File: src/rtl/bkm_iter_engine.sv
// Iterative BKM E-mode engine: one BKM step per enabled clock on Q2.F complex operands,
// with internal digit selection, an external LUT read port and a sticky X/Y overflow flag.
module bkm_iter_engine #(
   parameter int W     = 16,
   parameter int N     = 12,
   parameter int LOG2N = 4
) (
   input  logic             clk,
   input  logic             arst,
   input  logic             ena,
   input  logic             start,
   input  logic [LOG2N-1:0] iters,
   input  logic [W-1:0]     X0,
   input  logic [W-1:0]     Y0,
   input  logic [W-1:0]     u0,
   input  logic [W-1:0]     v0,
   output logic [LOG2N-1:0] lut_n,
   output logic [1:0]       lut_dx,
   output logic [1:0]       lut_dy,
   input  logic [W-1:0]     lut_u,
   input  logic [W-1:0]     lut_v,
   output logic [W-1:0]     X,
   output logic [W-1:0]     Y,
   output logic [W-1:0]     u,
   output logic [W-1:0]     v,
   output logic             busy,
   output logic             done,
   output logic             ovf
);
   localparam int F = W - 2;

   typedef enum logic [1:0] {S_IDLE = 2'd0, S_RUN = 2'd1, S_DONE = 2'd2} state_t;

   state_t           state_q, state_d;
   logic [W-1:0]     x_q, x_d, y_q, y_d, u_q, u_d, v_q, v_d;
   logic [LOG2N-1:0] n_q, n_d, iters_q, iters_d;
   logic             busy_q, busy_d, done_q, done_d, ovf_q, ovf_d;

   // Digit threshold h_n = 2^max(F-n-1, 0)
   int               h_shamt;
   logic signed [W-1:0] h_n;
   always_comb begin
      h_shamt = F - 1 - int'(n_q);
      if (h_shamt < 0) h_shamt = 0;
      h_n = {{(W-1){1'b0}}, 1'b1} << h_shamt;
   end

   logic dx_pos, dx_neg, dy_pos, dy_neg, dx_any, dy_any;
   assign dx_pos = $signed(u_q) >= h_n;
   assign dx_neg = $signed(u_q) <= -h_n;
   assign dy_pos = $signed(v_q) >= h_n;
   assign dy_neg = $signed(v_q) <= -h_n;
   assign dx_any = dx_pos | dx_neg;
   assign dy_any = dy_pos | dy_neg;

   logic signed [W-1:0] sx, sy;
   assign sx = $signed(x_q) >>> n_q;
   assign sy = $signed(y_q) >>> n_q;

   // Returns {overflow, wrapped result} of a W-bit signed add or subtract.
   function automatic logic [W:0] addsub(input logic [W-1:0] a, input logic [W-1:0] b,
                                         input logic sub);
      logic [W-1:0] r;
      logic         o;
      r = sub ? (a - b) : (a + b);
      o = sub ? ((a[W-1] != b[W-1]) && (r[W-1] != a[W-1]))
              : ((a[W-1] == b[W-1]) && (r[W-1] != a[W-1]));
      return {o, r};
   endfunction

   // A zero digit selects a zero operand, which can never overflow.
   logic [W-1:0] x_t, y_t, x_new, y_new;
   logic [3:0]   step_ovf;
   assign {step_ovf[0], x_t}   = addsub(x_q, dx_any ? sx : '0, dx_neg);
   assign {step_ovf[1], x_new} = addsub(x_t, dy_any ? sy : '0, dy_pos);
   assign {step_ovf[2], y_t}   = addsub(y_q, dx_any ? sy : '0, dx_neg);
   assign {step_ovf[3], y_new} = addsub(y_t, dy_any ? sx : '0, dy_neg);

   logic [LOG2N-1:0] iters_eff;
   assign iters_eff = (iters == '0 || iters > LOG2N'(N)) ? LOG2N'(N) : iters;

   always_comb begin
      state_d = state_q;
      x_d     = x_q;
      y_d     = y_q;
      u_d     = u_q;
      v_d     = v_q;
      n_d     = n_q;
      iters_d = iters_q;
      ovf_d   = ovf_q;
      case (state_q)
         S_RUN: begin
            if (ena) begin
               x_d   = x_new;
               y_d   = y_new;
               ovf_d = ovf_q | (|step_ovf);
               if (dx_any || dy_any) begin
                  u_d = u_q - lut_u;
                  v_d = v_q - lut_v;
               end
               if (n_q == iters_q) state_d = S_DONE;
               else                n_d     = n_q + LOG2N'(1);
            end
         end
         default: begin
            // IDLE and DONE both accept a start, allowing back-to-back operations.
            state_d = S_IDLE;
            if (start) begin
               x_d     = X0;
               y_d     = Y0;
               u_d     = u0;
               v_d     = v0;
               iters_d = iters_eff;
               n_d     = LOG2N'(1);
               ovf_d   = 1'b0;
               state_d = S_RUN;
            end
         end
      endcase
      busy_d = (state_d == S_RUN);
      done_d = (state_d == S_DONE);
   end

   always_ff @(posedge clk) begin
      if (arst) begin
         state_q <= S_IDLE;
         x_q     <= '0;
         y_q     <= '0;
         u_q     <= '0;
         v_q     <= '0;
         n_q     <= '0;
         iters_q <= '0;
         busy_q  <= 1'b0;
         done_q  <= 1'b0;
         ovf_q   <= 1'b0;
      end else begin
         state_q <= state_d;
         x_q     <= x_d;
         y_q     <= y_d;
         u_q     <= u_d;
         v_q     <= v_d;
         n_q     <= n_d;
         iters_q <= iters_d;
         busy_q  <= busy_d;
         done_q  <= done_d;
         ovf_q   <= ovf_d;
      end
   end

   // LUT address is driven only while running so the table sees a quiet bus otherwise.
   assign lut_n  = busy_q ? n_q : '0;
   assign lut_dx = busy_q ? (dx_pos ? 2'b01 : (dx_neg ? 2'b11 : 2'b00)) : 2'b00;
   assign lut_dy = busy_q ? (dy_pos ? 2'b01 : (dy_neg ? 2'b11 : 2'b00)) : 2'b00;

   assign X    = x_q;
   assign Y    = y_q;
   assign u    = u_q;
   assign v    = v_q;
   assign busy = busy_q;
   assign done = done_q;
   assign ovf  = ovf_q;
endmodule

File: config.mk
export PLATFORM = ihp-sg13g2
export DESIGN_NAME = bkm_iter_engine
export DESIGN_NICKNAME = d
export VERILOG_FILES = /design/src/rtl/bkm_iter_engine.sv
export SDC_FILE = /design/constraint.sdc
export NUM_CORES = 1
export LEC_CHECK = 0
export ABC_AREA = 1
export BUFFER_PORTS_ARGS = -buffer_cell sg13g2_buf_4
export CAP_MARGIN = 20
export CORE_ASPECT_RATIO = 1.25
export CORE_MARGIN = 20
export CORE_UTILIZATION = 47
export DETAILED_ROUTE_END_ITERATION = 7
export PLACE_DENSITY = 0.7
export SETUP_SLACK_MARGIN = 0.15
export SYNTH_ARGS = -nofsm -noshare
export SYNTH_HDL_FRONTEND = slang
export SYNTH_SLANG_ARGS = --single-unit
File: constraint.sdc
create_clock -name clk -period 7.1 [get_ports clk]
set_input_delay 1.065 -clock clk [delete_from_list [all_inputs] [get_ports clk]]
set_output_delay 1.065 -clock clk [all_outputs]
set_load 0.01 [all_outputs]
# Yosys cells after proc, flatten, opt, wreduce, memory -nomap -nowiden
# Index checks and enable logic that the tools add are counted.
# Widths: inputs -> output; s select.
# word_totals
out_inout_bits,75
word_cells,118
ff_bits,77
input_bits,104
# op_classes
bitwise,4
mux,46
add_sub_neg,13
shift,3
magnitude_cmp,6
n_reduce_logical,17
eq_ne,19
# op_table
cell,count
$mux 16,22
$sub 16x16->16,6
$add 16x16->16,4
$ge 16x16->1,2
$le 16x16->1,2
$mux 32,1
$shl 1x32->16 const A,1
$sshr 16x4->16,2
$mux 4,6
$mux 2,9
$neg 16->16,1
$logic_and 1x1->1,8
$mux 1,8
$ne 1x1->1,8
$ne 2x2->1 const B,3
$reduce_and 3->1,2
$lt 5x1->1 const B,1
$sub 4x4->5 const A,1
$add 4x1->4 const B,1
$eq 1x1->1,4
$eq 2x1->1 const B,2
$eq 4x4->1,1
$gt 4x4->1 const B,1
$logic_not 4->1,1
other kinds (7),11

# Logic depth before layout (Yosys ltp)
# Gate-level depths: netlist (run 1).
# depth
ltp_word,19
mapped_depth,53
depth_no_buf,50

# Least setup slack after synthesis (run 1)
# Ideal clock, no wire load.
# synth_timing
path_type,register to register
from,reg n_q[2]
to,"reg ovf_q, in the netlist ovf"
path_slack_ns,3.540
setup_ns,0.126
period_less_slack_ns,3.560
required_ns,6.974
arrival_time_ns,3.434
path_stages_with_launch,44
n_path_buf,7
cell_sequence,dfrbpq_1 > buf_8 > buf_16 > nor2_2 > buf_8 > nand2_2 > nand2_1 > nand3_1 > nor3_2 > nand2_2 > nor3_2 > a21oi_2 > buf_8 > nand2_2 > buf_8 > buf_16 > nand2_1 > o21ai_1 > [8 not listed] > nand3_1 > buf_2 > nor2b_2 > nand2_2 > nand3_1 > nand3_1 > nand2_2 > nand3_1 > nand2_1 > nand3_1 > nand2_2 > nand3_1 > nand3_1 > nand2_2 > nand2_1 > nand3_1 > nand2_2 > a21oi_2
# synth_via
elab_chain_len,19
word_cells_on_any_way,57
cone_classes,add/sub: 10; order compare: 5; eq/ne: 12; shift: 3; mux: 15; bitwise: 3; reduce/logical: 9
# synth_lines
item,line,text
start: declaration,36,"logic [LOG2N-1:0] n_q, n_d, iters_q, iters_d;"
start signal: assignment,142,n_q <= n_d;
$sub 4x4->5,43,h_shamt = F - 1 - int'(n_q);
$lt 5x1->1,44,if (h_shamt < 0) h_shamt = 0;
$mux 32,44,
$shl 1x32->16,45,"h_n = {{(W-1){1'b0}}, 1'b1} << h_shamt;"
$neg 16->16,"50, 52",
$le 16x16->1,50,assign dx_neg = $signed(u_q) <= -h_n;
$or 1x1->1,53,assign dx_any = dx_pos | dx_neg;
"$mux 16, on equally long branches","74, 76",
[3 not listed],-,
$mux 16,65,r = sub ? (a - b) : (a + b);
$ne 1x1->1,"66, 67",
"$logic_and 1x1->1, on equally long branches","67, 66",
$mux 1,66,o = sub ? ((a[W-1] != b[W-1]) && (r[W-1] != a[W-1]))
$reduce_or 4->1 *,96,ovf_d = ovf_q | (|step_ovf);
$or 1x1->1 *,96,
$mux 1 *,93,if (ena) begin
$mux 1 *,91,case (state_q)
end signal: assignment,146,ovf_q <= ovf_d;
end: declaration,37,"logic busy_q, busy_d, done_q, done_d, ovf_q, ovf_d;"
# Every way passes the cells marked *; elsewhere a longest branch is shown, timed or not. The select of a mux whose other input is x is not followed.
# A chain may end at the register's enable or synchronous reset.

# Final worst setup path (run 1)
# layout_timing
from,reg n_q[0]
to,"reg ovf_q, in the netlist ovf"
# Same word-level chain as after synthesis.

==> results of run 1 <==
==> how the worst min path moves through the flow <==
stage | endpoint | slack, ns | cells after the start
3_3_place_gp | iters_q[1]$_SDFFE_PP0P_ | 0.31 | 2
4_1_cts | iters_q[1]$_SDFFE_PP0P_ | 0.32 | 2
6_report | iters_q[1]$_SDFFE_PP0P_ | 0.32 | 2
3_5_place_dp | iters_q[1]$_SDFFE_PP0P_ | 0.31 | 2
5_1_grt | X[10]$_SDFFE_PP0P_ | 0.36 | 2
2_1_floorplan | iters_q[1]$_SDFFE_PP0P_ | 0.29 | 2
==> cell type report <==
| class | count | area, µm² |
|---|---|---|
| tie | 75 | 544 |
| timing repair buffer | 282 | 3340 |
| inverter | 210 | 1190 |
| clock buffer | 17 | 749 |
| multi-input combinational | 1502 | 13800 |
| fill | 2598 | 18500 |
| clock inverter | 5 | 27.2 |
| sequential | 75 | 3670 |
==> state kept, by name, indices dropped and copies added (netlist names) <==
name	count
busy	1
u	16
ovf	1
Y	16
n_q	4
X	16
iters_q	4
state_q	1
v	16
==> placed cells by master, fill, tap and decap left out <==
master / n
nor3_2: 3
or2_1: 7
buf_8: 1
buf_16: 16
nand4_1: 6
o21ai_1: 191
buf_4: 178
tiehi: 75
nor2_2: 14
xor2_1: 32
nand2b_1: 85
xnor2_1: 97
and3_1: 2
nand3_1: 90
a21o_1: 35
dfrbpq_1: 75
buf_1: 104
mux2_1: 4
a22oi_1: 33
nand2b_2: 1
nor4_1: 9
a21oi_2: 9
inv_2: 9
a21oi_1: 189
nor2b_2: 3
nor3_1: 17
inv_4: 3
nand3b_1: 11
and2_1: 8
nor2b_1: 46
inv_8: 1
a221oi_1: 9
nand2_2: 35
nor2_1: 190
nand2_1: 376
inv_1: 202
==> metal layers <==
| metal | wire length [µm] | track usage [%] |
|---|---|---|
| Metal2 | 28300 | 31.1 |
| Metal3 | 21800 | 16.7 |
| Metal4 | 4510 | 1.30 |
| Metal5 | 21 | 0 |
==> stage by stage <==
stage	setup slack (ns)	utilization (%)	hold slack [ns]
floorplan	3.54	-	0.290
global placement	2.23	54.0	0.312
detailed placement	2.22	54.0	0.307
CTS	2.19	55.8	0.316
global route	1.61	55.8	0.356
finish	2.08	55.8	0.320
==> synth_stat cells, drive strengths merged <==
cell type / number
nor2b: 49
nand4: 6
and3: 2
nor2: 204
xor2: 32
inv: 210
o21ai: 191
a21o: 35
nand2b: 86
tiehi: 1
a221oi: 9
nand2: 411
mux2: 4
and2: 8
a21oi: 198
nand3b: 11
nand3: 90
nor4: 9
or2: 7
buf: 126
xnor2: 97
nor3: 20
dfrbpq: 75
a22oi: 33
==> kinds of logic after synthesis <==
logic type,share of synthesized area (%)
compound gates,22.5
mux,0.362
other cells,0.0362
flops,18.4
buf+inv,12.6
xor+xnor,9.35
simple gates,36.8
==> worst min-delay path, stage by stage (launching register included) <==
cell and delay (ns):
dfrbpq_1 0.18, nor2_1 0.07, nor3_1 0.04
==> impl_metrics.json, run 1 <==
{
  "ant_nets": 0,
  "routed_wirelength_um": 54600,
  "period_share_pct": 70.7,
  "core_region_area_um2": 41800,
  "worstSetupPathType": "flop to flop",
  "crit_end": "ovf$_SDFFE_PP0P_",
  "clkSinkCount": 75,
  "rsz0062_at_grt": "false",
  "maxSlewViolCount": 0,
  "routedWlPerCell_um": 25.2,
  "gp_congestion": 0.607,
  "overflow": 0,
  "syn_inst": 1914,
  "crit_cells": 40,
  "die-area_um2": 60800,
  "cts_root_buffer": "buf_8",
  "setup_violations": 0,
  "hold_viol": 0,
  "boundaryPins": 179,
  "fin_setup_tns_ns": 0,
  "slew_headroom_pct": 83.9,
  "drv_fanout": 1,
  "htreeDepth": 4,
  "r2r_setup_slack_ns": 2.08,
  "route.detailed.drc": 0,
  "area_growth_pct": 16.6,
  "synth_area_per_cell_um2": 10.5,
  "path_clk_slew_ns": 0.03,
  "r2r-start": "n_q[0]$_SDFFE_PP0P_",
  "cts_buffer_depth": 2,
  "fin_skew_ns": 0.00550,
  "vias_per_cell": 6.04,
  "hold_buffers": 0,
  "dp_cells": 2144,
  "reg2reg_to": "ovf$_SDFFE_PP0P_",
  "row_count": 60,
  "ys_ff_latch": 75,
  "tapCellCount": 0,
  "die_width_um": 225,
  "max_freq_mhz": 199,
  "synthTopCellsByArea": "dfrbpq_1 (18%), nand2_1 (14%), o21ai_1 (8.7%)",
  "status": "finished, violations left",
  "crit_fanout": 8,
  "worst_hold_path_type": "flop to flop",
  "yosysWarnings": 1,
  "end_kind": "flop",
  "crit_start": "n_q[0]$_SDFFE_PP0P_",
  "crit_required_ns": 7.28,
  "cts_resized": 0,
  "crit_arrival_ns": 5.20,
  "fin_nets": 2267,
  "dr.pass1.iters": 5,
  "yosysTopAreaCellShare_pct": 18.4,
  "violations": "max-fanout violations",
  "route.vias.total": 13100,
  "start_util_pct": 47.9,
  "n_antenna_cell": 0,
  "cts_tree": "built",
  "track_usage_pct": 11.8,
  "worst_pin_slew_ns": 0.404,
  "grt_first_pass_wirelength_um": 83600,
  "startpoint_type": "flop",
  "place_area_um2": 22600,
  "seq_area_frac_synth_pct": 18.4,
  "maxCapViolations": 0,
  "design_area_um2": 23300,
  "postCtsSetupRepairBufs": 0,
  "cts_buffers": 17,
  "drive_gt1_share_pct": 12.6,
  "hpwl_um": 47100,
  "grt_max_degree": 17,
  "crit_path_max_incr_delay_ns": 0.27,
  "syn-cell-area_um2": 20000,
  "drt_iter0_markers": 946,
  "post-route-min-period_ns": 5.02,
  "antenna_found_initial": 0,
  "crit_buf_inv": 7,
  "dieHeight_um": 271,
  "r2r_cells": 40,
  "hp-start": "iters_q[1]$_SDFFE_PP0P_",
  "yosys.area.top_type": "dfrbpq_1",
  "synthDistinctLibCells": 37,
  "io_buffers": 178,
  "grt_pass1_vias": 12300,
  "cp_common_cell": "o21ai_1",
  "clock_latency_ns": 0.30,
  "layoutNonFillerInstCount": 2166,
  "critPathTopFamily": "simple AND/OR/NAND/NOR gates",
  "slowest_stage": "dfrbpq_1"
}
Power of run 1 is left out: the tool's default activity adds up to more than one toggle a clock period on the data nets, which glitch-free logic cannot reach.
==> run 2: changes to the inputs <==
--- a/config.mk
+++ b/config.mk
@@ -12,7 +12,7 @@
 export CORE_MARGIN = 20
 export CORE_UTILIZATION = 47
 export DETAILED_ROUTE_END_ITERATION = 7
-export PLACE_DENSITY = 0.7
+export PLACE_DENSITY = 0.72
 export SETUP_SLACK_MARGIN = 0.15
 export SYNTH_ARGS = -nofsm -noshare
 export SYNTH_HDL_FRONTEND = slang
==> constraint.sdc (replaced) <==
create_clock -name clk -period 4.3 [get_ports clk]
set_input_delay 0.645 -clock clk [delete_from_list [all_inputs] [get_ports clk]]
set_output_delay 0.645 -clock clk [all_outputs]
set_load 0.01 [all_outputs]
==> impl_metrics.json, run 2 (synthesis results as in run 1) <==
{
  "grt_max_degree": 17,
  "period_share_pct": 95.5,
  "crit_arrival_ns": 4.28,
  "setup_violations": 0,
  "drive_gt1_share_pct": 17.5,
  "slew_headroom_pct": 84.8,
  "dr.pass1.iters": 5,
  "boundaryPins": 179,
  "clock_latency_ns": 0.30,
  "ant_nets": 0,
  "n_antenna_cell": 0,
  "area_growth_pct": 22.6,
  "r2r_setup_slack_ns": 0.19,
  "hpwl_um": 46300,
  "cts_buffers": 17,
  "fill_cells": 2494,
  "cts_root_buffer": "buf_8",
  "grt_use_metal3_pct": 16.3,
  "grt_use_metal2_pct": 31.4,
  "tapCellCount": 0,
  "top_usage_layer": "Metal2",
  "max_freq_mhz": 243,
  "row_count": 60,
  "routedWlPerCell_um": 24.8,
  "vias_per_cell": 6.08,
  "dieHeight_um": 271,
  "routed_wirelength_um": 56000,
  "path_clk_slew_ns": 0.03,
  "hold_viol": 0,
  "final_common_cell": "nand2_1",
  "crit_start": "n_q[0]$_SDFFE_PP0P_",
  "grt_first_pass_wirelength_um": 83800,
  "core_region_area_um2": 41800,
  "cts_buffer_depth": 2,
  "drv_fanout": 1,
  "post-route-min-period_ns": 4.11,
  "fin_nets": 2357,
  "start_util_pct": 47.9,
  "crit_path_max_incr_delay_ns": 0.22,
  "maxCapViolations": 0,
  "io_buffers": 178,
  "slowest_stage": "dfrbpq_2",
  "fin_skew_ns": 0.00713,
  "worst_hold_path_type": "flop to flop",
  "drt_iter0_markers": 1140,
  "htreeDepth": 4,
  "violations": "max-fanout violations",
  "cts_tree": "built",
  "crit_fanout": 7,
  "status": "finished, violations left",
  "r2r-start": "n_q[0]$_SDFFE_PP0P_",
  "die_width_um": 225,
  "worst_pin_slew_ns": 0.380,
  "final_cell_mix": "nand2_1 (325), inv_1 (195), o21ai_1 (191)",
  "gp_congestion": 0.568,
  "route.detailed.drc": 0,
  "cp_common_cell": "nand2_2",
  "end_kind": "flop",
  "wl_metal2_um": 28900,
  "route.vias.total": 13700,
  "reg2reg_to": "ovf$_SDFFE_PP0P_",
  "r2r_cells": 41,
  "track_usage_pct": 11.8,
  "maxSlewViolCount": 0,
  "worstSetupPathType": "flop to flop",
  "route.metal4.wl_um": 5570,
  "clkSinkCount": 75,
  "startpoint_type": "flop",
  "wl_metal3_um": 21500,
  "grt_pass1_vias": 12400,
  "use_metal4_pct": 1.47,
  "rsz0062_at_grt": "true",
  "die-area_um2": 60800,
  "fin_util_pct": 58.7,
  "overflow": 0,
  "antenna_found_initial": 0,
  "crit_required_ns": 4.48,
  "crit_end": "ovf$_SDFFE_PP0P_"
}
[run 2: layer usage]
metal   vias to the layer above  part of all wire (%)
Metal5                        -                 0.048
Metal1                     6811                     -
Metal2                     6179                    52
Metal4                        6                   9.9
Metal3                      717                    38
[run 2: final cells by class]
cell class	instances	area (µm²)	area share [%]
Tie cell	75	544	2.22
Sequential cell	75	3680	15.0
Clock inverter	5	27.2	0.111
Multi-Input combinational cell	1502	14200	57.7
Timing Repair Buffer	372	4170	17.0
Clock buffer	17	749	3.05
Inverter	210	1220	4.95
[run 2: worst min-delay path by stage]
stage	slack, ns	to	depth (start not counted)	startpoint
6_report	0.31	iters_q[1]$_SDFFE_PP0P_	2	iters_q[1]$_SDFFE_PP0P_
4_1_cts	0.31	iters_q[1]$_SDFFE_PP0P_	2	iters_q[1]$_SDFFE_PP0P_
2_1_floorplan	0.29	iters_q[1]$_SDFFE_PP0P_	2	iters_q[1]$_SDFFE_PP0P_
3_3_place_gp	0.31	iters_q[1]$_SDFFE_PP0P_	2	iters_q[1]$_SDFFE_PP0P_
3_5_place_dp	0.30	iters_q[1]$_SDFFE_PP0P_	2	iters_q[1]$_SDFFE_PP0P_
5_1_grt	0.34	iters_q[1]$_SDFFE_PP0P_	2	iters_q[1]$_SDFFE_PP0P_
[run 2: what timing repair did]
action                                  in CTS  in global routing
setup buffers                                9                 66
pin swaps                                    8                 71
hold buffers                                 0                  0
endpoints found under the setup margin       8                 10
resized for setup                           18                111
[run 2: worst max-delay path, delay by kind of cell (launching register included)]
family	cells	cell delay [ns]
AO/OA/AOI/OAI	5	0.48
AND/OR/NAND/NOR	29	2.47
buffers and inverters	4	0.34
XOR/XNOR	3	0.46
flip-flops	1	0.22
[run 2: metrics by stage]
step	setup TNS (ns)	instances	hold slack (ns)	setup WS [ns]	area, µm²
finish	0	2256	0.312	0.192	24600
global route	-0.307	2256	0.343	-0.183	24600
CTS	0	2190	0.313	0.152	23600
detailed placement	-0.346	2159	0.304	-0.195	22700
global placement	-0.145	2159	0.307	-0.119	22700
floorplan	0	1988	0.290	0.740	20600
Power of run 2 is left out for the same reason.
==> run 3: changes to the inputs <==
--- a/config.mk
+++ b/config.mk
@@ -5,14 +5,13 @@
 export SDC_FILE = /design/constraint.sdc
 export NUM_CORES = 1
 export LEC_CHECK = 0
-export ABC_AREA = 1
 export BUFFER_PORTS_ARGS = -buffer_cell sg13g2_buf_4
 export CAP_MARGIN = 20
 export CORE_ASPECT_RATIO = 1.25
 export CORE_MARGIN = 20
 export CORE_UTILIZATION = 47
 export DETAILED_ROUTE_END_ITERATION = 7
-export PLACE_DENSITY = 0.72
+export PLACE_DENSITY = 0.71
 export SETUP_SLACK_MARGIN = 0.15
 export SYNTH_ARGS = -nofsm -noshare
 export SYNTH_HDL_FRONTEND = slang
==> impl_metrics.json, run 3 <==
{
  "status": "finished, violations left",
  "violations": "max-fanout violations",
  "tapCellCount": 0,
  "n_antenna_cell": 0,
  "io_buffers": 178,
  "slew_headroom_pct": 80.0,
  "crit_start": "n_q[2]$_SDFFE_PP0P_",
  "crit_required_ns": 4.48,
  "reg2reg_to": "X[14]$_SDFFE_PP0P_",
  "grt_first_pass_wirelength_um": 112000,
  "synthTopCellsByArea": "dfrbpq_1 (14%), o21ai_1 (7.5%), xnor2_1 (6.7%)",
  "r2r_setup_slack_ns": 0.04,
  "yosysTopAreaCellShare_pct": 14.1,
  "fin_skew_ns": 0.00936,
  "overflow": 0,
  "maxCapViolations": 0,
  "antenna_found_initial": 0,
  "cts_root_buffer": "buf_8",
  "startpoint_type": "flop",
  "cts_tree": "built",
  "die-area_um2": 75900,
  "crit_arrival_ns": 4.43,
  "grt_use_metal2_pct": 32.2,
  "hold_buffers": 0,
  "fill_cells": 3142,
  "top_usage_layer": "Metal2",
  "grt_use_metal3_pct": 17.7,
  "max_freq_mhz": 235,
  "clkSinkCount": 75,
  "track_usage_pct": 12.6,
  "vias_per_cell": 6.76,
  "yosys.area.top_type": "dfrbpq_1",
  "crit_end": "X[14]$_SDFFE_PP0P_",
  "synthDistinctLibCells": 41,
  "row_count": 68,
  "rsz0062_at_grt": "true",
  "route.vias.total": 17800,
  "final_common_cell": "buf_1",
  "dieHeight_um": 303,
  "switchingPower_mw": 3.52,
  "cts_buffer_depth": 2,
  "slowest_stage": "a221oi_1",
  "synth_ff_type": "dfrbpq_1",
  "core_region_area_um2": 54000,
  "holdWs_ns": 0.304,
  "drive_gt1_share_pct": 14.3,
  "leakagePower_nw": 1640,
  "combPwrFrac_pct": 72.9,
  "critPathTopFamily": "compound AO/OA/AOI/OAI gates",
  "p_int_mw": 4.02,
  "path_clk_slew_ns": 0.03,
  "use_metal4_pct": 2.01,
  "post-route-min-period_ns": 4.26,
  "hpwl_um": 62200,
  "grt_max_degree": 17,
  "power_mw": 7.54,
  "p_clk_share_pct": 11.0,
  "setup_violations": 0,
  "crit_buf_inv": 9,
  "cp_common_cell": "buf_2",
  "worst_hold_path_type": "flop to flop",
  "r2r_cells": 31,
  "yosysWarnings": 1,
  "hold_viol": 0,
  "final_cell_mix": "buf_1 (344), o21ai_1 (214), nor2_1 (206)",
  "ir_drop_uv": 5590,
  "netSwitchingFraction_pct": 46.7,
  "dr.pass1.iters": 5,
  "worst_pin_slew_ns": 0.502,
  "cts_buffers": 17,
  "grt_pass1_vias": 16000,
  "end_kind": "flop",
  "fin_nets": 2728,
  "p_seq_share_pct": 16.0,
  "maxSlewViolCount": 0,
  "clock_latency_ns": 0.31,
  "drt_iter0_markers": 1820,
  "routedWlPerCell_um": 28.7,
  "syn-cell-area_um2": 26000,
  "crit_fanout": 8,
  "ys_ff_latch": 75,
  "p_per_area_nw_per_um2": 246,
  "synth_area_per_cell_um2": 11.7,
  "htreeDepth": 4,
  "routed_wirelength_um": 75300,
  "r2r-start": "n_q[2]$_SDFFE_PP0P_",
  "crit_path_max_incr_delay_ns": 0.29,
  "synth_common_cells": "nor2_1 (214), o21ai_1 (214), buf_1 (188)",
  "syn_inst": 2228,
  "worstSetupPathType": "flop to flop",
  "drv_fanout": 1,
  "seq_area_frac_synth_pct": 14.1,
  "area_growth_pct": 17.7,
  "period_share_pct": 99.0,
  "crit_cells": 31,
  "route.detailed.drc": 0,
  "ant_nets": 0,
  "start_util_pct": 48.2,
  "boundaryPins": 179,
  "gp_congestion": 0.612,
  "die_width_um": 250
}
run 3: cell types whose count changed after synthesis, sizes merged, moves of 59 or more:
cell and delta:
buf +182, nor3 +72, nand2 -223, inv -114, a221oi +70, and2 +59
run 3: cell families (layout without fill, tap and decap cells):
group	Yosys count	in the layout	share of synthesized area, %
simple gates	902	902	30.7
compound gates	614	614	24.8
buf+inv	404	729	14.0
xor+xnor	150	150	8.37
mux	82	82	7.95
flops	75	75	14.1
other cells	1	75	0.0279
run 3: cell type report:
class                           instances  area, µm²  share of cell area (%)
Multi-Input combinational cell       1748      18900                    61.6
Timing Repair Buffer                  611       6230                    20.3
Sequential cell                        75       3680                    12.0
Clock buffer                           17        749                    2.45
Tie cell                               75        544                    1.78
Inverter                               96        528                    1.72
Clock inverter                          5       27.2                  0.0888
run 3: metrics by stage:
stage               setup slack (ns)  utilization, %  TNS [ns]  std cells  instance area [µm²]
global route                  -0.174            56.7    -0.639       2627                30600
detailed placement           -0.0247            52.7   -0.0277       2500                28500
global placement               0.113            52.7         0       2500                28500
CTS                            0.152            54.9         0       2554                29700
floorplan                      0.505               -         0       2302                26600
finish                        0.0442            56.7         0       2627                30600
run 3: timing repair:
item	in CTS	in global routing
setup buffers	32	73
setup endpoints to repair	7	10
endpoints found under the hold margin	0	0
pin swaps	34	96
resized for setup	35	89
cloned	0	0
run 3: layer usage:
layer / up-vias / wire [µm]
Metal1: 8515 / -
Metal2: 8072 / 36500
Metal3: 1141 / 29300
Metal4: 23 / 9350
Metal5: - / 172
run 3: how the worst min path moves through the flow:
stage	slack [ns]	startpoint	to	cells after the start
finish	0.30	iters_q[2]$_SDFFE_PP0P_	iters_q[2]$_SDFFE_PP0P_	2
global route	0.32	iters_q[2]$_SDFFE_PP0P_	iters_q[2]$_SDFFE_PP0P_	2
CTS	0.30	iters_q[2]$_SDFFE_PP0P_	iters_q[2]$_SDFFE_PP0P_	2
detailed placement	0.30	iters_q[2]$_SDFFE_PP0P_	iters_q[2]$_SDFFE_PP0P_	2
global placement	0.30	iters_q[1]$_SDFFE_PP0P_	iters_q[1]$_SDFFE_PP0P_	2
floorplan	0.27	iters_q[2]$_SDFFE_PP0P_	iters_q[2]$_SDFFE_PP0P_	2
run 3: worst register-to-register path: cells and delay by family, from the launching register on:
family,cells,stage delay (ns)
buffers and inverters,9,0.94
AOI/OAI and AO/OA,12,1.74
DFF,1,0.22
xor gates and xnor gates,2,0.27
and+or+nand+nor,8,0.97
run 3: power groups by stage:
stage                     clock (mW)  combinational [mW]  sequential, mW
final                          0.830                5.50            1.21
after global routing           0.871                5.98            1.22
after CTS                      0.845                5.19            1.21
after detailed placement           0                5.05            1.21
after global placement             0                4.92            1.21
after floorplan                    0                3.94            1.13
Power figures use the tool's default switching activity.
